The PDK used here is ASAP7 with modified .lib files: the timing, capacitance and power values were changed, while the .lef, .gds and wire RC files are unchanged. All results below are for the modified .lib, and differ from what the original PDK gives.

`src/rtl/multicycle_control.sv`:
```
// Multicycle datapath controller: Moore state outputs plus the Mealy fetch
// strobes, with a sticky HALT on unsupported opcodes.
module multicycle_control (
  input  logic        clk,
  input  logic        reset,
  input  logic [10:0] instruction,
  input  logic        zero,
  input  logic        mem_ready,
  output logic        Reg2Loc,
  output logic        MemtoReg,
  output logic        RegWrite,
  output logic        MemRead,
  output logic        MemWrite,
  output logic        IRWrite,
  output logic        IorD,
  output logic        PCWrite,
  output logic        PCWriteCond,
  output logic        PCSource,
  output logic        ALUSrcA,
  output logic [1:0]  ALUSrcB,
  output logic [1:0]  ALUOp,
  output logic        illegal,
  output logic [3:0]  state
);

  typedef enum logic [3:0] {
    FETCH  = 4'd0,
    DECODE = 4'd1,
    MEMADR = 4'd2,
    MEMRD  = 4'd3,
    LDWB   = 4'd4,
    MEMWR  = 4'd5,
    REXEC  = 4'd6,
    RWB    = 4'd7,
    CBZ    = 4'd8,
    BR     = 4'd9,
    HALT   = 4'd15
  } state_t;

  state_t state_q, state_d, cur_s;
  logic   is_ldur, is_stur, is_cbz;

  // The branch is taken by the datapath gating PCWriteCond with zero.
  logic unused_zero;
  assign unused_zero = zero;

  assign is_ldur = (instruction == 11'b11111000010);
  assign is_stur = (instruction == 11'b11111000000);
  assign is_cbz  = (instruction[10:3] == 8'b10110100);

  always_ff @(posedge clk) begin
    if (reset) state_q <= FETCH;
    else       state_q <= state_d;
  end

  // While reset is held the outputs already show FETCH, so nothing
  // half-finished (e.g. a pending store) reaches the datapath.
  assign cur_s   = reset ? FETCH : state_q;
  assign state   = cur_s;
  assign illegal = (cur_s == HALT);

  always_comb begin
    state_d     = FETCH;
    Reg2Loc     = is_stur | is_cbz;
    MemtoReg    = 1'b0;
    RegWrite    = 1'b0;
    MemRead     = 1'b0;
    MemWrite    = 1'b0;
    IRWrite     = 1'b0;
    IorD        = 1'b0;
    PCWrite     = 1'b0;
    PCWriteCond = 1'b0;
    PCSource    = 1'b0;
    ALUSrcA     = 1'b0;
    ALUSrcB     = 2'b00;
    ALUOp       = 2'b00;
    case (cur_s)
      FETCH: begin
        MemRead = 1'b1;
        ALUSrcB = 2'b01;
        if (mem_ready && !reset) begin
          IRWrite = 1'b1;
          PCWrite = 1'b1;
          state_d = DECODE;
        end else begin
          state_d = FETCH;
        end
      end
      DECODE: begin
        ALUSrcB = 2'b11;
        casez (instruction)
          11'b1??0101?000: state_d = REXEC;
          11'b11111000010: state_d = MEMADR;
          11'b11111000000: state_d = MEMADR;
          11'b10110100???: state_d = CBZ;
          11'b000101?????: state_d = BR;
          default:         state_d = HALT;
        endcase
      end
      MEMADR: begin
        ALUSrcA = 1'b1;
        ALUSrcB = 2'b10;
        state_d = is_ldur ? MEMRD : MEMWR;
      end
      MEMRD: begin
        IorD    = 1'b1;
        MemRead = 1'b1;
        state_d = mem_ready ? LDWB : MEMRD;
      end
      LDWB: begin
        MemtoReg = 1'b1;
        RegWrite = 1'b1;
      end
      MEMWR: begin
        IorD     = 1'b1;
        MemWrite = 1'b1;
        state_d  = mem_ready ? FETCH : MEMWR;
      end
      REXEC: begin
        ALUSrcA = 1'b1;
        ALUOp   = 2'b10;
        state_d = RWB;
      end
      RWB: RegWrite = 1'b1;
      CBZ: begin
        ALUSrcA     = 1'b1;
        ALUOp       = 2'b01;
        PCWriteCond = 1'b1;
        PCSource    = 1'b1;
      end
      BR: begin
        PCWrite  = 1'b1;
        PCSource = 1'b1;
      end
      HALT: begin
        Reg2Loc = 1'b0;
        state_d = HALT;
      end
      default: state_d = FETCH;
    endcase
  end

endmodule

```
`config.mk`:
```
export PLATFORM = asap7
export DESIGN_NAME = multicycle_control
export DESIGN_NICKNAME = d
export VERILOG_FILES = /design/src/rtl/multicycle_control.sv
export SDC_FILE = /design/constraint.sdc
export NUM_CORES = 1
export LEC_CHECK = 0
export BUFFER_PORTS_ARGS = -buffer_cell BUFx2_ASAP7_75t_R
export CAP_MARGIN = 10
export CORE_MARGIN = 1
export CORE_UTILIZATION = 51
export CORNER = TC
export CTS_CLUSTER_SIZE = 10
export DETAILED_ROUTE_END_ITERATION = 10
export HOLD_SLACK_MARGIN = 6.0
export PLACE_DENSITY_LB_ADDON = 0.15
export SLEW_MARGIN = 5
export SYNTH_ARGS = -nofsm -noshare
export SYNTH_HDL_FRONTEND = slang
export SYNTH_SLANG_ARGS = --single-unit
export TC_NLDM_LIB_FILES = /design/modified/asap7sc7p5t_AO_RVT_TT_nldm_211120.lib /design/modified/asap7sc7p5t_INVBUF_RVT_TT_nldm_220122.lib /design/modified/asap7sc7p5t_OA_RVT_TT_nldm_211120.lib /design/modified/asap7sc7p5t_SIMPLE_RVT_TT_nldm_211120.lib /design/modified/asap7sc7p5t_SEQ_RVT_TT_nldm_220123.lib
```
`constraint.sdc`:
```
# times in ps, capacitances in fF
create_clock -name clk -period 300 [get_ports clk]
set_input_delay 45 -clock clk [delete_from_list [all_inputs] [get_ports clk]]
set_output_delay 45 -clock clk [all_outputs]
set_load 1 [all_outputs]
```
`asap7_excerpts/config.mk`:
```
# From asap7/config.mk (excerpt)
# A value set with ?= is a default, which the design's own settings replace.
export DONT_USE_CELLS          = *x1p*_ASAP7* *xp*_ASAP7*
export DONT_USE_CELLS          += SDF* ICG*
export IO_PLACER_H             ?= M4
export IO_PLACER_V             ?= M5
export PLACE_DENSITY ?= 0.60
export MIN_ROUTING_LAYER       ?= M2
export MIN_CLK_ROUTING_LAYER   ?= M4
export MAX_ROUTING_LAYER       ?= M7
```
`asap7_excerpts/tech.lef`:
```
# From asap7/lef/asap7_tech_1x_201209.lef (excerpt)
LAYER M1
  TYPE ROUTING ;
  DIRECTION VERTICAL ;
  PITCH 0.036 ;
  WIDTH 0.018 ;
END M1
LAYER M2
  TYPE ROUTING ;
  DIRECTION HORIZONTAL ;
  WIDTH 0.018 ;
  PITCH 0.045 0.036 ;
END M2
LAYER M3
  TYPE ROUTING ;
  DIRECTION VERTICAL ;
  PITCH 0.036 ;
  WIDTH 0.018 ;
END M3
LAYER M4
  TYPE ROUTING ;
  DIRECTION HORIZONTAL ;
  PITCH 0.048 ;
  WIDTH 0.024 ;
END M4
LAYER M5
  TYPE ROUTING ;
  DIRECTION VERTICAL ;
  PITCH 0.048 ;
  WIDTH 0.024 ;
END M5
LAYER M6
  TYPE ROUTING ;
  DIRECTION HORIZONTAL ;
  PITCH 0.064 ;
  WIDTH 0.032 ;
END M6
LAYER M7
  TYPE ROUTING ;
  DIRECTION VERTICAL ;
  PITCH 0.064 ;
  WIDTH 0.032 ;
  TYPE ROUTING ;
  DIRECTION VERTICAL ;
END M7
# From asap7/lef/asap7sc7p5t_28_R_1x_220121a.lef (excerpt)
SITE asap7sc7p5t
  CLASS CORE ;
  SIZE 0.054 BY 0.270 ;
END asap7sc7p5t
```
`asap7_excerpts/setRC.tcl`:
```
# From asap7/setRC.tcl (excerpt)
# kohm/um and fF/um, for estimates until the routed wires are extracted.
set_layer_rc -layer M2 -resistance 4.62311E-02 -capacitance 1.84542E-01
set_layer_rc -layer M3 -resistance 3.63251E-02 -capacitance 1.53955E-01
set_layer_rc -layer M4 -resistance 2.03083E-02 -capacitance 1.89434E-01
set_layer_rc -layer M5 -resistance 1.93005E-02 -capacitance 1.71593E-01
set_layer_rc -layer M6 -resistance 1.18619E-02 -capacitance 1.76146E-01
set_layer_rc -layer M7 -resistance 1.25311E-02 -capacitance 1.47030E-01
set_wire_rc -signal -resistance 3.23151E-02 -capacitance 1.73323E-01
set_wire_rc -clock -resistance 5.13971E-02 -capacitance 1.44549E-01
```
`asap7_excerpts/modified/cells.lib`:
```
/* Modified .lib (not the original ASAP7 values) */
/* An excerpt, not the whole library; the values are the modified ones that the flow read. It holds,
   for a selection of cell families, the type with the most instances after synthesis of run 1. It
   also covers part of the worst setup path after layout of run 1. Some of that path's arcs have
   their delay table, with only the index points near the path's slews and loads. Of an arc's
   conditions, only those that set its delay on the path are kept. Further tables are examples, with
   their first few index points only. All files have the units and conditions of the first. Other
   cells, attributes and tables are omitted. */
/* /design/modified/asap7sc7p5t_AO_RVT_TT_nldm_211120.lib (modified) */
library (asap7sc7p5t_AO_RVT_TT_nldm_211120) {
  delay_model : table_lookup;
  capacitive_load_unit (1,ff);
  leakage_power_unit : "1pW";
  time_unit : "1ps";
  voltage_unit : "1V";
  nom_voltage : 0.7;
  lu_table_template (delay_template_7x7_x1) {
    variable_1 : input_net_transition;
    variable_2 : total_output_net_capacitance;
  }
  cell (AO21x1_ASAP7_75t_R) {
    area : 0.08748;
    leakage_power () {
      value : 115.266;
    }
    pin (Y) {
      direction : output;
      function : "(A1 * A2) + (B)";
      timing () {
        related_pin : "B";
        timing_sense : positive_unate;
        timing_type : combinational;
        when : "(!A1 * A2)";
        cell_rise (delay_template_7x7_x1) {
          index_1 ("10, 20");
          index_2 ("0.72, 1.44, 2.88");
          values ( \
            "13.0323, 15.6285, 20.5444", \
            "15.5257, 18.1298, 23.0557" \
          );
        }
      }
    }
    pin (A1) {
      direction : input;
      capacitance : 0.556025;
    }
    pin (A2) {
      direction : input;
      capacitance : 0.57002;
    }
    pin (B) {
      direction : input;
      capacitance : 0.570737;
    }
  }
}
/* /design/modified/asap7sc7p5t_INVBUF_RVT_TT_nldm_220122.lib (modified) */
library (asap7sc7p5t_INVBUF_RVT_TT_nldm_211120) {
  lu_table_template (delay_template_7x7_x1) {
    variable_1 : input_net_transition;
    variable_2 : total_output_net_capacitance;
  }
  power_lut_template (power_template_7x7_x1) {
    variable_1 : input_transition_time;
    variable_2 : total_output_net_capacitance;
  }
  cell (BUFx2_ASAP7_75t_R) {
    area : 0.0729;
    pin (Y) {
      direction : output;
      function : "A";
      timing () {
        related_pin : "A";
        timing_sense : positive_unate;
        timing_type : combinational;
        cell_rise (delay_template_7x7_x1) {
          index_1 ("5, 10");
          index_2 ("1.44, 2.88");
          values ( \
            "16.9677, 20.2898", \
            "18.7488, 22.0011" \
          );
        }
      }
    }
    pin (A) {
      direction : input;
      capacitance : 0.571679;
    }
  }
  cell (BUFx6f_ASAP7_75t_R) {
    area : 0.1458;
    leakage_power () {
      value : 311.047;
    }
    pin (Y) {
      direction : output;
      function : "A";
      internal_power () {
        related_pin : "A";
        rise_power (power_template_7x7_x1) {
          index_1 ("5, 10, 20");
          index_2 ("2.88, 5.76, 11.52");
          values ( \
            "0.440633, 0.460593, 0.4805", \
            "0.431562, 0.450088, 0.470227", \
            "0.418855, 0.434297, 0.45158" \
          );
        }
      }
    }
    pin (A) {
      direction : input;
      capacitance : 1.28707;
    }
  }
  cell (INVx1_ASAP7_75t_R) {
    area : 0.04374;
    leakage_power () {
      value : 39.3923;
    }
    pin (Y) {
      direction : output;
      function : "!A";
      timing () {
        related_pin : "A";
        timing_sense : negative_unate;
        timing_type : combinational;
        cell_rise (delay_template_7x7_x1) {
          index_1 ("5, 10");
          index_2 ("0.72, 1.44, 2.88");
          values ( \
            "6.49272, 9.25077, 14.641", \
            "8.1774, 10.9189, 16.2741" \
          );
        }
      }
    }
    pin (A) {
      direction : input;
      capacitance : 0.756312;
    }
  }
}
/* /design/modified/asap7sc7p5t_OA_RVT_TT_nldm_211120.lib (modified) */
library (asap7sc7p5t_OA_RVT_TT_nldm_211120) {
  lu_table_template (delay_template_7x7_x1) {
    variable_1 : input_net_transition;
    variable_2 : total_output_net_capacitance;
  }
  cell (OAI21x1_ASAP7_75t_R) {
    area : 0.11664;
    leakage_power () {
      value : 98.0595;
    }
    pin (Y) {
      direction : output;
      function : "(!A1 * !A2) + (!B)";
      timing () {
        related_pin : "A1";
        timing_sense : negative_unate;
        timing_type : combinational;
        cell_rise (delay_template_7x7_x1) {
          index_1 ("5, 10");
          index_2 ("0.72, 1.44, 2.88");
          values ( \
            "9.40176, 11.9951, 17.1419", \
            "10.7822, 13.4016, 18.5808" \
          );
        }
      }
    }
    pin (A1) {
      direction : input;
      capacitance : 1.41275;
    }
    pin (A2) {
      direction : input;
      capacitance : 1.20967;
    }
    pin (B) {
      direction : input;
      capacitance : 1.58838;
    }
  }
}
/* /design/modified/asap7sc7p5t_SIMPLE_RVT_TT_nldm_211120.lib (modified) */
library (asap7sc7p5t_SIMPLE_RVT_TT_nldm_211120) {
  lu_table_template (delay_template_7x7_x1) {
    variable_1 : input_net_transition;
    variable_2 : total_output_net_capacitance;
  }
  power_lut_template (power_template_7x7_x1) {
    variable_1 : input_transition_time;
    variable_2 : total_output_net_capacitance;
  }
  cell (AND2x2_ASAP7_75t_R) {
    area : 0.08748;
    pin (Y) {
      direction : output;
      function : "(A * B)";
      timing () {
        related_pin : "B";
        timing_sense : positive_unate;
        timing_type : combinational;
        cell_rise (delay_template_7x7_x1) {
          index_1 ("80, 160");
          index_2 ("2.88, 5.76");
          values ( \
            "28.5347, 33.15", \
            "35.061, 39.7063" \
          );
        }
      }
    }
    pin (A) {
      direction : input;
      capacitance : 0.604158;
    }
    pin (B) {
      direction : input;
      capacitance : 0.657902;
    }
  }
  cell (AND3x1_ASAP7_75t_R) {
    area : 0.08748;
    leakage_power () {
      value : 144.087;
    }
    pin (Y) {
      direction : output;
      function : "(A * B * C)";
    }
    pin (A) {
      direction : input;
      capacitance : 0.737194;
    }
    pin (B) {
      direction : input;
      capacitance : 0.691269;
    }
    pin (C) {
      direction : input;
      capacitance : 0.690362;
    }
  }
  cell (NAND3x1_ASAP7_75t_R) {
    area : 0.16038;
    leakage_power () {
      value : 128.685;
    }
    pin (Y) {
      direction : output;
      function : "(!A) + (!B) + (!C)";
      timing () {
        related_pin : "A";
        timing_sense : negative_unate;
        timing_type : combinational;
        cell_rise (delay_template_7x7_x1) {
          index_1 ("5, 10, 20");
          index_2 ("0.72, 1.44");
          values ( \
            "9.42807, 12.5246", \
            "11.0176, 14.1318", \
            "14.2719, 17.5004" \
          );
        }
      }
    }
    pin (A) {
      direction : input;
      capacitance : 1.7722;
    }
    pin (B) {
      direction : input;
      capacitance : 1.72665;
    }
    pin (C) {
      direction : input;
      capacitance : 1.65496;
    }
  }
  cell (NOR2x1_ASAP7_75t_R) {
    area : 0.08748;
    leakage_power () {
      value : 86.9866;
    }
    pin (Y) {
      direction : output;
      function : "(!A * !B)";
      timing () {
        related_pin : "A";
        timing_sense : negative_unate;
        timing_type : combinational;
        cell_rise (delay_template_7x7_x1) {
          index_1 ("5, 10");
          index_2 ("0.72, 1.44");
          values ( \
            "9.21118, 11.9957", \
            "10.7035, 13.51" \
          );
        }
      }
      internal_power () {
        related_pin : "B";
        rise_power (power_template_7x7_x1) {
          index_1 ("5, 10, 20");
          index_2 ("0.72, 1.44, 2.88");
          values ( \
            "0.145972, 0.148833, 0.150888", \
            "0.141344, 0.145746, 0.146967", \
            "0.138166, 0.140512, 0.143118" \
          );
        }
      }
    }
    pin (A) {
      direction : input;
      capacitance : 0.971319;
    }
    pin (B) {
      direction : input;
      capacitance : 0.986665;
    }
  }
  cell (OR2x2_ASAP7_75t_R) {
    area : 0.08748;
    leakage_power () {
      value : 112.639;
    }
    pin (Y) {
      direction : output;
      function : "(A) + (B)";
      timing () {
        related_pin : "A";
        timing_sense : positive_unate;
        timing_type : combinational;
        cell_rise (delay_template_7x7_x1) {
          index_1 ("5, 10");
          index_2 ("1.44, 2.88, 5.76");
          values ( \
            "19.8115, 23.424, 29.8863", \
            "21.7005, 25.3301, 31.7953" \
          );
        }
      }
    }
    pin (A) {
      direction : input;
      capacitance : 0.562456;
    }
    pin (B) {
      direction : input;
      capacitance : 0.578048;
    }
  }
  cell (XNOR2x2_ASAP7_75t_R) {
    area : 0.16038;
    leakage_power () {
      value : 345.344;
    }
    pin (Y) {
      direction : output;
      function : "(A * B) + (!A * !B)";
      timing () {
        related_pin : "A";
        timing_sense : positive_unate;
        timing_type : combinational;
        when : "B";
        cell_rise (delay_template_7x7_x1) {
          index_1 ("5, 10, 20");
          index_2 ("1.44, 2.88, 5.76");
          values ( \
            "16.0878, 18.8028, 23.4654", \
            "16.936, 19.6507, 24.3142", \
            "18.5876, 21.2933, 25.9394" \
          );
        }
      }
    }
    pin (A) {
      direction : input;
      capacitance : 1.03101;
    }
    pin (B) {
      direction : input;
      capacitance : 0.996769;
    }
  }
}
/* /design/modified/asap7sc7p5t_SEQ_RVT_TT_nldm_220123.lib (modified) */
library (asap7sc7p5t_SEQ_RVT_TT_nldm_220123) {
  lu_table_template (delay_template_7x7) {
    variable_1 : input_net_transition;
    variable_2 : total_output_net_capacitance;
  }
  power_lut_template (passive_power_template_7x1) {
    variable_1 : input_transition_time;
  }
  cell (DFFHQNx1_ASAP7_75t_R) {
    area : 0.2916;
    leakage_power () {
      value : 337.713;
    }
    pin (QN) {
      direction : output;
      function : "IQN";
      timing () {
        related_pin : "CLK";
        timing_sense : non_unate;
        timing_type : rising_edge;
        cell_rise (delay_template_7x7) {
          index_1 ("5, 10");
          index_2 ("5.76, 11.52");
          values ( \
            "70.8124, 93.7381", \
            "72.4916, 95.4173" \
          );
        }
      }
    }
    pin (CLK) {
      direction : input;
      capacitance : 0.498473;
      internal_power () {
        when : "(!D * !QN)";
        fall_power (passive_power_template_7x1) {
          index_1 ("5, 10");
          values ( \
            "0.395948, 0.393579" \
          );
        }
      }
    }
    pin (D) {
      direction : input;
      capacitance : 0.586763;
    }
    ff (IQN,IQNN) {
      clocked_on : "CLK";
      next_state : "!D";
    }
  }
}
```
Results with the modified .lib:
# == Word-level counts from Yosys, hierarchy flattened ==
# Index checks and enable logic that the tools add are counted.
# totals
ff_bits,4
input_bits,15
output_inout_bits,20
wordCells,47
# classes
n_eq_ne,15
muxes,21
bitwise,1
n_reduce_logical,9
# op_table
cell,n
4-bit case mux with 7 select lines,1
11-bit equality test (second input constant),2
4-bit by 3-bit equality test with 1-bit output (second input constant),4
8-bit equality test (second input constant),2
4-bit case mux with 4 select lines,1
4-bit equality test (second input constant),3
1-bit two-way mux,12
2-bit OR reduction,5
3-bit two-way mux,3
4-bit by 2-bit equality test with 1-bit output (second input constant),2
6-bit by 3-bit equality test with 1-bit output (second input constant),1
2-bit case mux with 3 select lines,1
4-bit by 1-bit equality test with 1-bit output (second input constant),1
4-bit logical NOT,1
4-bit two-way mux,1
2-bit case mux with 2 select lines,1
3-bit OR reduction,1
1-bit case mux with 2 select lines,1
1-bit logical AND,1
1-bit logical NOT,1
1-bit OR,1

# == Depth between registers and ports, before layout ==
# Gate-level depths: netlist of run 1.
# depth
depth_word,4
mapped_depth,5
ltp_nobuf,4

# == Least setup slack after synthesis of run 1 ==
# No wires, ideal clock.
# synth_timing
path_type,flip-flop to output port
start,register state_q[0]
end,output port ALUSrcB[1]
arrival_time_ps,160.0
t_required_ps,255.0
path_slack_ps,95.0
stages_incl_launch_ff,5
path_buffers,1
path_cell_list,DFFHQNx1 > BUFx6f > NOR2x2 > AND3x2 > OR2x2
# synth_between
elab_chain_cells,3
word_cells_on_any_way,5
classes_between,eq/ne (2); mux (2); reduce/logical (1)
# synth_rtl
element,line_no,text
start: declaration,40,"state_t state_q, state_d, cur_s;"
start signal: assignment,53,else state_q <= state_d;
4-bit two-way mux (*),58,assign cur_s = reset ? FETCH : state_q;
via state[0],23,output logic [3:0] state
4-bit by 2-bit equality test with 1-bit output (tied with other cells),77,case (cur_s)
2-bit case mux with 3 select lines (*),77,
end: declaration,20,"output logic [1:0] ALUSrcB,"
# Mark *: on every way through the listed nets, which the timed path passes. The rest lies on a longest branch.

# == Final worst setup path of run 1 ==
# layout_timing
start,register state_q[3]
end,output port PCWrite
# layout_between
elab_chain_cells,3
word_cells_on_any_way,4
classes_between,eq/ne (1); mux (2); reduce/logical (1)
# layout_rtl
element,line_no,text
4-bit two-way mux (*),58,
4-bit equality test / 4-bit logical NOT (equally long branches),77,
1-bit case mux with 2 select lines (*),77,
end: declaration,16,"output logic PCWrite,"
# Every way passes the cells marked *; elsewhere a longest branch is shown, timed or not.

# == The excerpt's cells in the synthesized netlist of run 1 ==
# synth_cell_usage
cell_type,n,area_um2
NOR2x1,9,0.787
AND3x1,8,0.700
AO21x1,8,0.700
INVx1,6,0.262
BUFx6f,5,0.729
DFFHQNx1,4,1.166
AND2x2,4,0.350
NAND3x1,3,0.481
XNOR2x2,2,0.321
OAI21x1,2,0.233
OR2x2,1,0.087
BUFx2,1,0.073
types not in the excerpt (19),32,3.893
total,85,9.783

# == Cell delays on the worst setup path of the routed design of run 1 ==
# With extracted wires. A load is pins plus wire; the timer also models wire resistance, so a delay can differ from the table's value at that load.
# layout_launch
path_type,flip-flop to output port
launch_clk_at_ps,34.6
# layout_arcs
cell_type,pins,edge_in_out,input_wire_delay_ps,input_transition_ps,load_fF,cell_delay_ps
DFFHQNx1,CLK to QN,rise to rise,0.0,9.3,10.26,89.3
AND2x2,B to Y,rise to rise,1.2,100.4,4.32,32.4
AND5x1,E to Y,rise to rise,0.4,19.1,1.32,32.3
AO21x1,B to Y,rise to rise,0.1,15.5,0.61,14.0
BUFx2,A to Y,rise to rise,0.0,8.7,1.33,18.0
# layout_path_end
arrival_time_ps,222.5
t_required_ps,255.0
path_slack_ps,32.5

Results with the modified .lib:
==> metrics, run 1 <==
H-Tree Depth=1; DR iter-0 viols=29; first-pass GRT wire length=362 um; cell leakage power=0.0115 uW; fin nets=133; DRC viols=0; R2R Path Start=state_q[3]$_SDFF_PP0_; TritonCTS buffer count=3; Worst setup SP type=register; Cell variety after synth=31; Port Buffer Count=33; Pint=72.5 uW; hpwl dp=185 um; fillcell total=101; Die ar.=40.7 um2; Min-Delay Path Class=in -> reg; cell taking the most area after synthesis=DFFHQNx1; Top reg by flops=state_q; IO Count=35; # hold bufs at CTS=0; worst-path fanout max=11; top cells by area, synth=DFFHQNx1, NOR2x1, BUFx6f; post-CTS setup buffer count=0; number of flip-flops in the largest register=4; Max Clock Freq=3740 MHz; total clock sinks=4; setup TNS=0 ps; fin. max-slew vios=0; Initial Util=0.559; syn_nets=100; Via density=6.58; M2 WL=83 um; Die Height=6.38 um; Yosys reg bits=4; Area Overhead vs Synth=27.6%; run status=finished, final reports clean; diodes inserted=0; total wire length=225 um; row cnt=15; most frequent cell after synthesis=NOR2x1; critical path arrival=222 ps; M3 WL=105 um; syn avg cell area=0.115 um2; sequential share of power=0.211; GR Util All Layers=0.0671; r2r endpoint=state_q[1]$_SDFF_PP0_; grt ovf=0; M4 wire length=21 um; Root Driver=BUFx2; prevailing post-synth register cell=DFFHQNx1; period utilization=0.892; Hold Crit Endpoint=state_q[2]$_SDFF_PP0_; switching share of total power=0.547; power share of the clock group=0.095; largest net degree at the start of global routing=14; Worst-path clk slew=9 ps; Tot Pwr=160 uW; hold path start=instruction[1]; clk buf depth=2; worst skew pair latency=35 ps; combinational fraction of design power=0.694; reg-to-reg slack, setup=76 ps; pin slew with the least headroom to its limit=101 ps; Max-Cap Viols=0; Post-Syn Instances=85; antenna-violating nets left=0; Seq/Total Area, Yosys=0.119; peak supply drop=4.88 mV; top post-synthesis cells by count=NOR2x1, AND3x1, AO21x1, AND4x1, INVx1; die width=6.38 um; RSZ-0062 raised after global routing=false; yosys warns=1; iteration count of the initial detailed-routing pass=2; vias post-DR=960; kind of critical path=reg -> out; pwr/cell area=12800 nW/um2; final count of hold timing violations=0; Net Sw Power=87.6 uW; share of layout cells above drive strength 1=0.491; Worst Skew=1.18 ps; CTS resizes=0; Core ar.=17.5 um2; Tmin final=267 ps; Avg WL per Cell=1.54 um; Max-slew headroom=0.686; Slowest cell on crit path=DFFHQNx1; Post-Syn Area=9.78 um2; post-synth top area share=0.119; CP Data Required Time=255 ps; hold depth=3; CP Capture Type=primary output; placer congestion estimate=0.498; CTS tree=done; Worst R2R Path Depth=5; biggest regs=state_q: 4 flops; CP max stage delay=89 ps; crit-path cells=AND2x2, AND5x1, AO21x1, BUFx2; async set-reset flop share out of synthesis=0; Finish-stage setup viols=0; vias in the first global route=889
routing by layer:
metal	track usage	part of all wire	up-vias
M6	0	0	0
M7	0	0	-
M2	0.145	0.37	491
M1	-	-	374
M5	0.0250	0.067	0
M4	0.0286	0.093	20
M3	0.130	0.47	75
stage by stage:
stage / std cells / hold WS [ps] / setup WS [ps] / instance area [um2] / util
2_1_floorplan: 85 / 61.7 / 95.0 / 9.78 / -
3_3_place_gp: 143 / 84.2 / 73.5 / 12.3 / 0.701
3_5_place_dp: 143 / 83.8 / 71.7 / 12.3 / 0.701
4_1_cts: 146 / 47.1 / 34.0 / 12.5 / 0.713
5_1_grt: 146 / 46.9 / 27.2 / 12.5 / 0.713
6_report: 146 / 46.9 / 32.5 / 12.5 / 0.713
how the worst max path moves through the flow:
stage	start	end	slack [ps]	cells past startpoint
final	state_q[3]$_SDFF_PP0_	PCWrite	33	4
after global routing	state_q[3]$_SDFF_PP0_	PCWrite	27	4
after CTS	state_q[3]$_SDFF_PP0_	PCWrite	34	4
after detailed placement	state_q[3]$_SDFF_PP0_	PCWrite	72	4
after global placement	state_q[3]$_SDFF_PP0_	PCWrite	73	4
after floorplan	state_q[0]$_SDFF_PP0_	ALUSrcB[1]	95	4
cell usage in the layout (no fill, tap or decap), types with 3 or more instances in the layout:
cell type | netlist | final
BUFx2 | 1 | 36
NOR2x1 | 9 | 9
AO21x1 | 8 | 8
AND3x1 | 8 | 8
AND4x1 | 6 | 6
INVx1 | 6 | 6
AND2x2 | 4 | 4
AND5x1 | 4 | 4
DFFHQNx1 | 4 | 4
NAND3x1 | 3 | 3
AO32x1 | 3 | 3
BUFx3 | 1 | 3
cells by family (layout without fill, tap and decap cells):
kind of cell / after synthesis / after routing / share of synthesized area
AO/OA/AOI/OAI: 21 / 21 / 0.244
XOR/XNOR: 3 / 3 / 0.0492
buffers and inverters: 16 / 47 / 0.149
flip-flops: 4 / 4 / 0.119
AND/OR/NAND/NOR: 41 / 41 / 0.438
power by group through the flow:
| stage | Clock (uW) | Sequential, uW | Combinational [uW] |
|---|---|---|---|
| after floorplan | 0 | 28.6 | 95.6 |
| after global placement | 0 | 33.8 | 109 |
| after detailed placement | 0 | 34.0 | 110 |
| after CTS | 15.2 | 33.8 | 111 |
| after global routing | 15.9 | 34.4 | 116 |
| final | 15.2 | 33.8 | 111 |
critical path: cells and delay by family (launching register included):
family | cells | cell delay [ps]
buffers and inverters | 1 | 18
AO/OA/AOI/OAI | 1 | 14
AND/OR/NAND/NOR | 2 | 65
flip-flops | 1 | 89
layout make-up:
cell class	instances	area [um2]	share of cell area
sequential	4	1.17	0.0935
tap	30	0.875	0.0701
timing repair buffer	36	2.67	0.214
clock buffer	3	0.219	0.0175
multi-input combinational	65	7.16	0.574
inverter	8	0.394	0.0315
(Power assumes the default switching activity.)
==> run 2, diff against run 1 <==
--- a/config.mk
+++ b/config.mk
@@ -5,6 +5,7 @@
 export SDC_FILE = /design/constraint.sdc
 export NUM_CORES = 1
 export LEC_CHECK = 0
+export ABC_AREA = 1
 export BUFFER_PORTS_ARGS = -buffer_cell BUFx2_ASAP7_75t_R
 export CAP_MARGIN = 10
 export CORE_MARGIN = 1
Results with the modified .lib:
==> metrics, run 2 <==
run status=finished, final reports clean; M2 WL=68 um; # hold bufs at CTS=0; placer congestion estimate=0.471; pin slew with the least headroom to its limit=66.5 ps; worst hold margin=49.8 ps; worst skew pair latency=35 ps; syn_nets=103; Tmin final=262 ps; die width=6.28 um; hold depth=4; switching share of total power=0.521; syn avg cell area=0.106 um2; Post-Syn Instances=88; CTS resizes=0; combinational fraction of design power=0.585; Tot Pwr=105 uW; pwr/cell area=8370 nW/um2; Core ar.=17.1 um2; DRC viols=0; Cells after DPL=149; Avg WL per Cell=1.20 um; most frequent cell after synthesis=INVx1; Max-slew headroom=0.792; peak supply drop=2.49 mV; placed cell area=12.3 um2; Port Buffer Count=33; Final Cell Area=12.5 um2; yosys warns=1; vias post-DR=844; Min-Delay Path Class=in -> reg; Net Sw Power=54.5 uW; total clock sinks=4; Worst setup SP type=register; Worst Skew=1.51 ps; hpwl dp=169 um; post-CTS setup buffer count=0; Max Clock Freq=3810 MHz; row cnt=15; commonest non-fill, non-tap cell in the layout=BUFx2; sequential share of power=0.264; M4 wire length=13 um; DR iter-0 viols=15; commonest cells after routing, fill and taps aside=BUFx2, INVx1, AO21x1, AND3x1; grt ovf=0; iteration count of the initial detailed-routing pass=2; kind of critical path=reg -> out; Area Overhead vs Synth=33.9%; final count of hold timing violations=0; cell taking the most area after synthesis=DFFHQNx1; power share of the clock group=0.150; Die ar.=39.4 um2; CP Data Required Time=255 ps; worst-path fanout max=5; Yosys reg bits=4; antenna-violating nets left=0; CTS tree=done; Non-Filler Instances=152; prevailing post-synth register cell=DFFHQNx1; Die Height=6.28 um; fin nets=139; number of flip-flops in the largest register=4; clk buf depth=2; largest net degree at the start of global routing=9; Via density=5.55; async set-reset flop share out of synthesis=0; Max-Cap Viols=0; setup TNS=0 ps; GR Util All Layers=0.0592; fin. max-slew vios=0; top post-synthesis cells by count=INVx1, AND3x1, AO21x1, AND2x2, AOI21x1; Root Driver=BUFx2; TritonCTS buffer count=3; Top reg by flops=state_q; fillcell total=105; top cells by area, synth=DFFHQNx1, AOI21x1, AND3x1; period utilization=0.874; H-Tree Depth=1; critical path arrival=217 ps; total wire length=183 um; Worst R2R Path Depth=7; Post-Syn Area=9.33 um2; Worst-path clk slew=10 ps; diodes inserted=0; Initial Util=0.547; biggest regs=state_q: 4 flops; Pint=50.1 uW; Finish-stage setup viols=0; cell leakage power=0.0124 uW; first-pass GRT wire length=314 um; Cell variety after synth=22; IO Count=35; share of layout cells above drive strength 1=0.451; M3 WL=91 um; post-synth top area share=0.125; CP Capture Type=primary output; RSZ-0062 raised after global routing=false; vias in the first global route=807; Seq/Total Area, Yosys=0.125
run 2: changes by cell type after synthesis, moves of 3 or more:
cell	delta
BUFx6f	-5
NAND2x1	+5
AO32x1	-3
AND5x1	-4
AOI21x1	+6
NOR2x1	-4
AND2x4	+3
AND2x2	+3
INVx1	+10
run 2: final timing paths:
check,start,endpoint,slack (ps)
min reg2reg,state_q[0]$_SDFF_PP0_,state_q[2]$_SDFF_PP0_,101
min,instruction[4],state_q[2]$_SDFF_PP0_,50
max reg2reg,state_q[2]$_SDFF_PP0_,state_q[0]$_SDFF_PP0_,98
max,state_q[0]$_SDFF_PP0_,Reg2Loc,38
run 2: area by class of cell:
class	instances	area, um2	area share
Clock buffer	3	0.219	0.0175
Inverter	17	0.758	0.0607
Multi-Input combinational cell	65	7.07	0.566
Sequential cell	4	1.17	0.0933
Tap cell	30	0.875	0.0700
Timing Repair Buffer	33	2.41	0.193
run 2: through the flow:
step / util / setup WS, ps
global placement: 0.720 / 68.5
detailed placement: 0.720 / 66.5
global route: 0.732 / 31.7
floorplan: - / 102
finish: 0.732 / 37.7
CTS: 0.732 / 38.7
run 2: critical path, cell delays in order, from the launching register on:
cell      delay (ps)
DFFHQNx1          72
NOR2x2            26
AND2x4            20
NAND2x2           14
INVx1             15
AOI21x1           12
BUFx2             19
run 2: logic make-up (layout without fill, tap and decap cells):
kind of cell	after synthesis	count (layout)	synth area share
and+or+nand+nor	42	42	0.481
AOI/OAI and AO/OA	23	23	0.277
buffers and inverters	19	53	0.117
DFF	4	4	0.125
run 2: power by group through the flow:
stage                     sequential [uW]  clock, uW  combinational [uW]
after floorplan                      26.9          0                43.5
after global placement               27.9          0                61.2
after detailed placement             27.9          0                61.9
after CTS                            27.7       16.0                61.9
after global routing                 28.1       16.4                64.7
final                                27.7       15.7                61.3
run 2: per-layer routing:
metal | up-vias | GRT usage | part of all wire
M7 | - | 0 | 0
M2 | 427 | 0.119 | 0.37
M1 | 360 | - | -
M3 | 43 | 0.121 | 0.50
M6 | 0 | 0 | 0
M4 | 14 | 0.0165 | 0.071
M5 | 0 | 0.0316 | 0.049
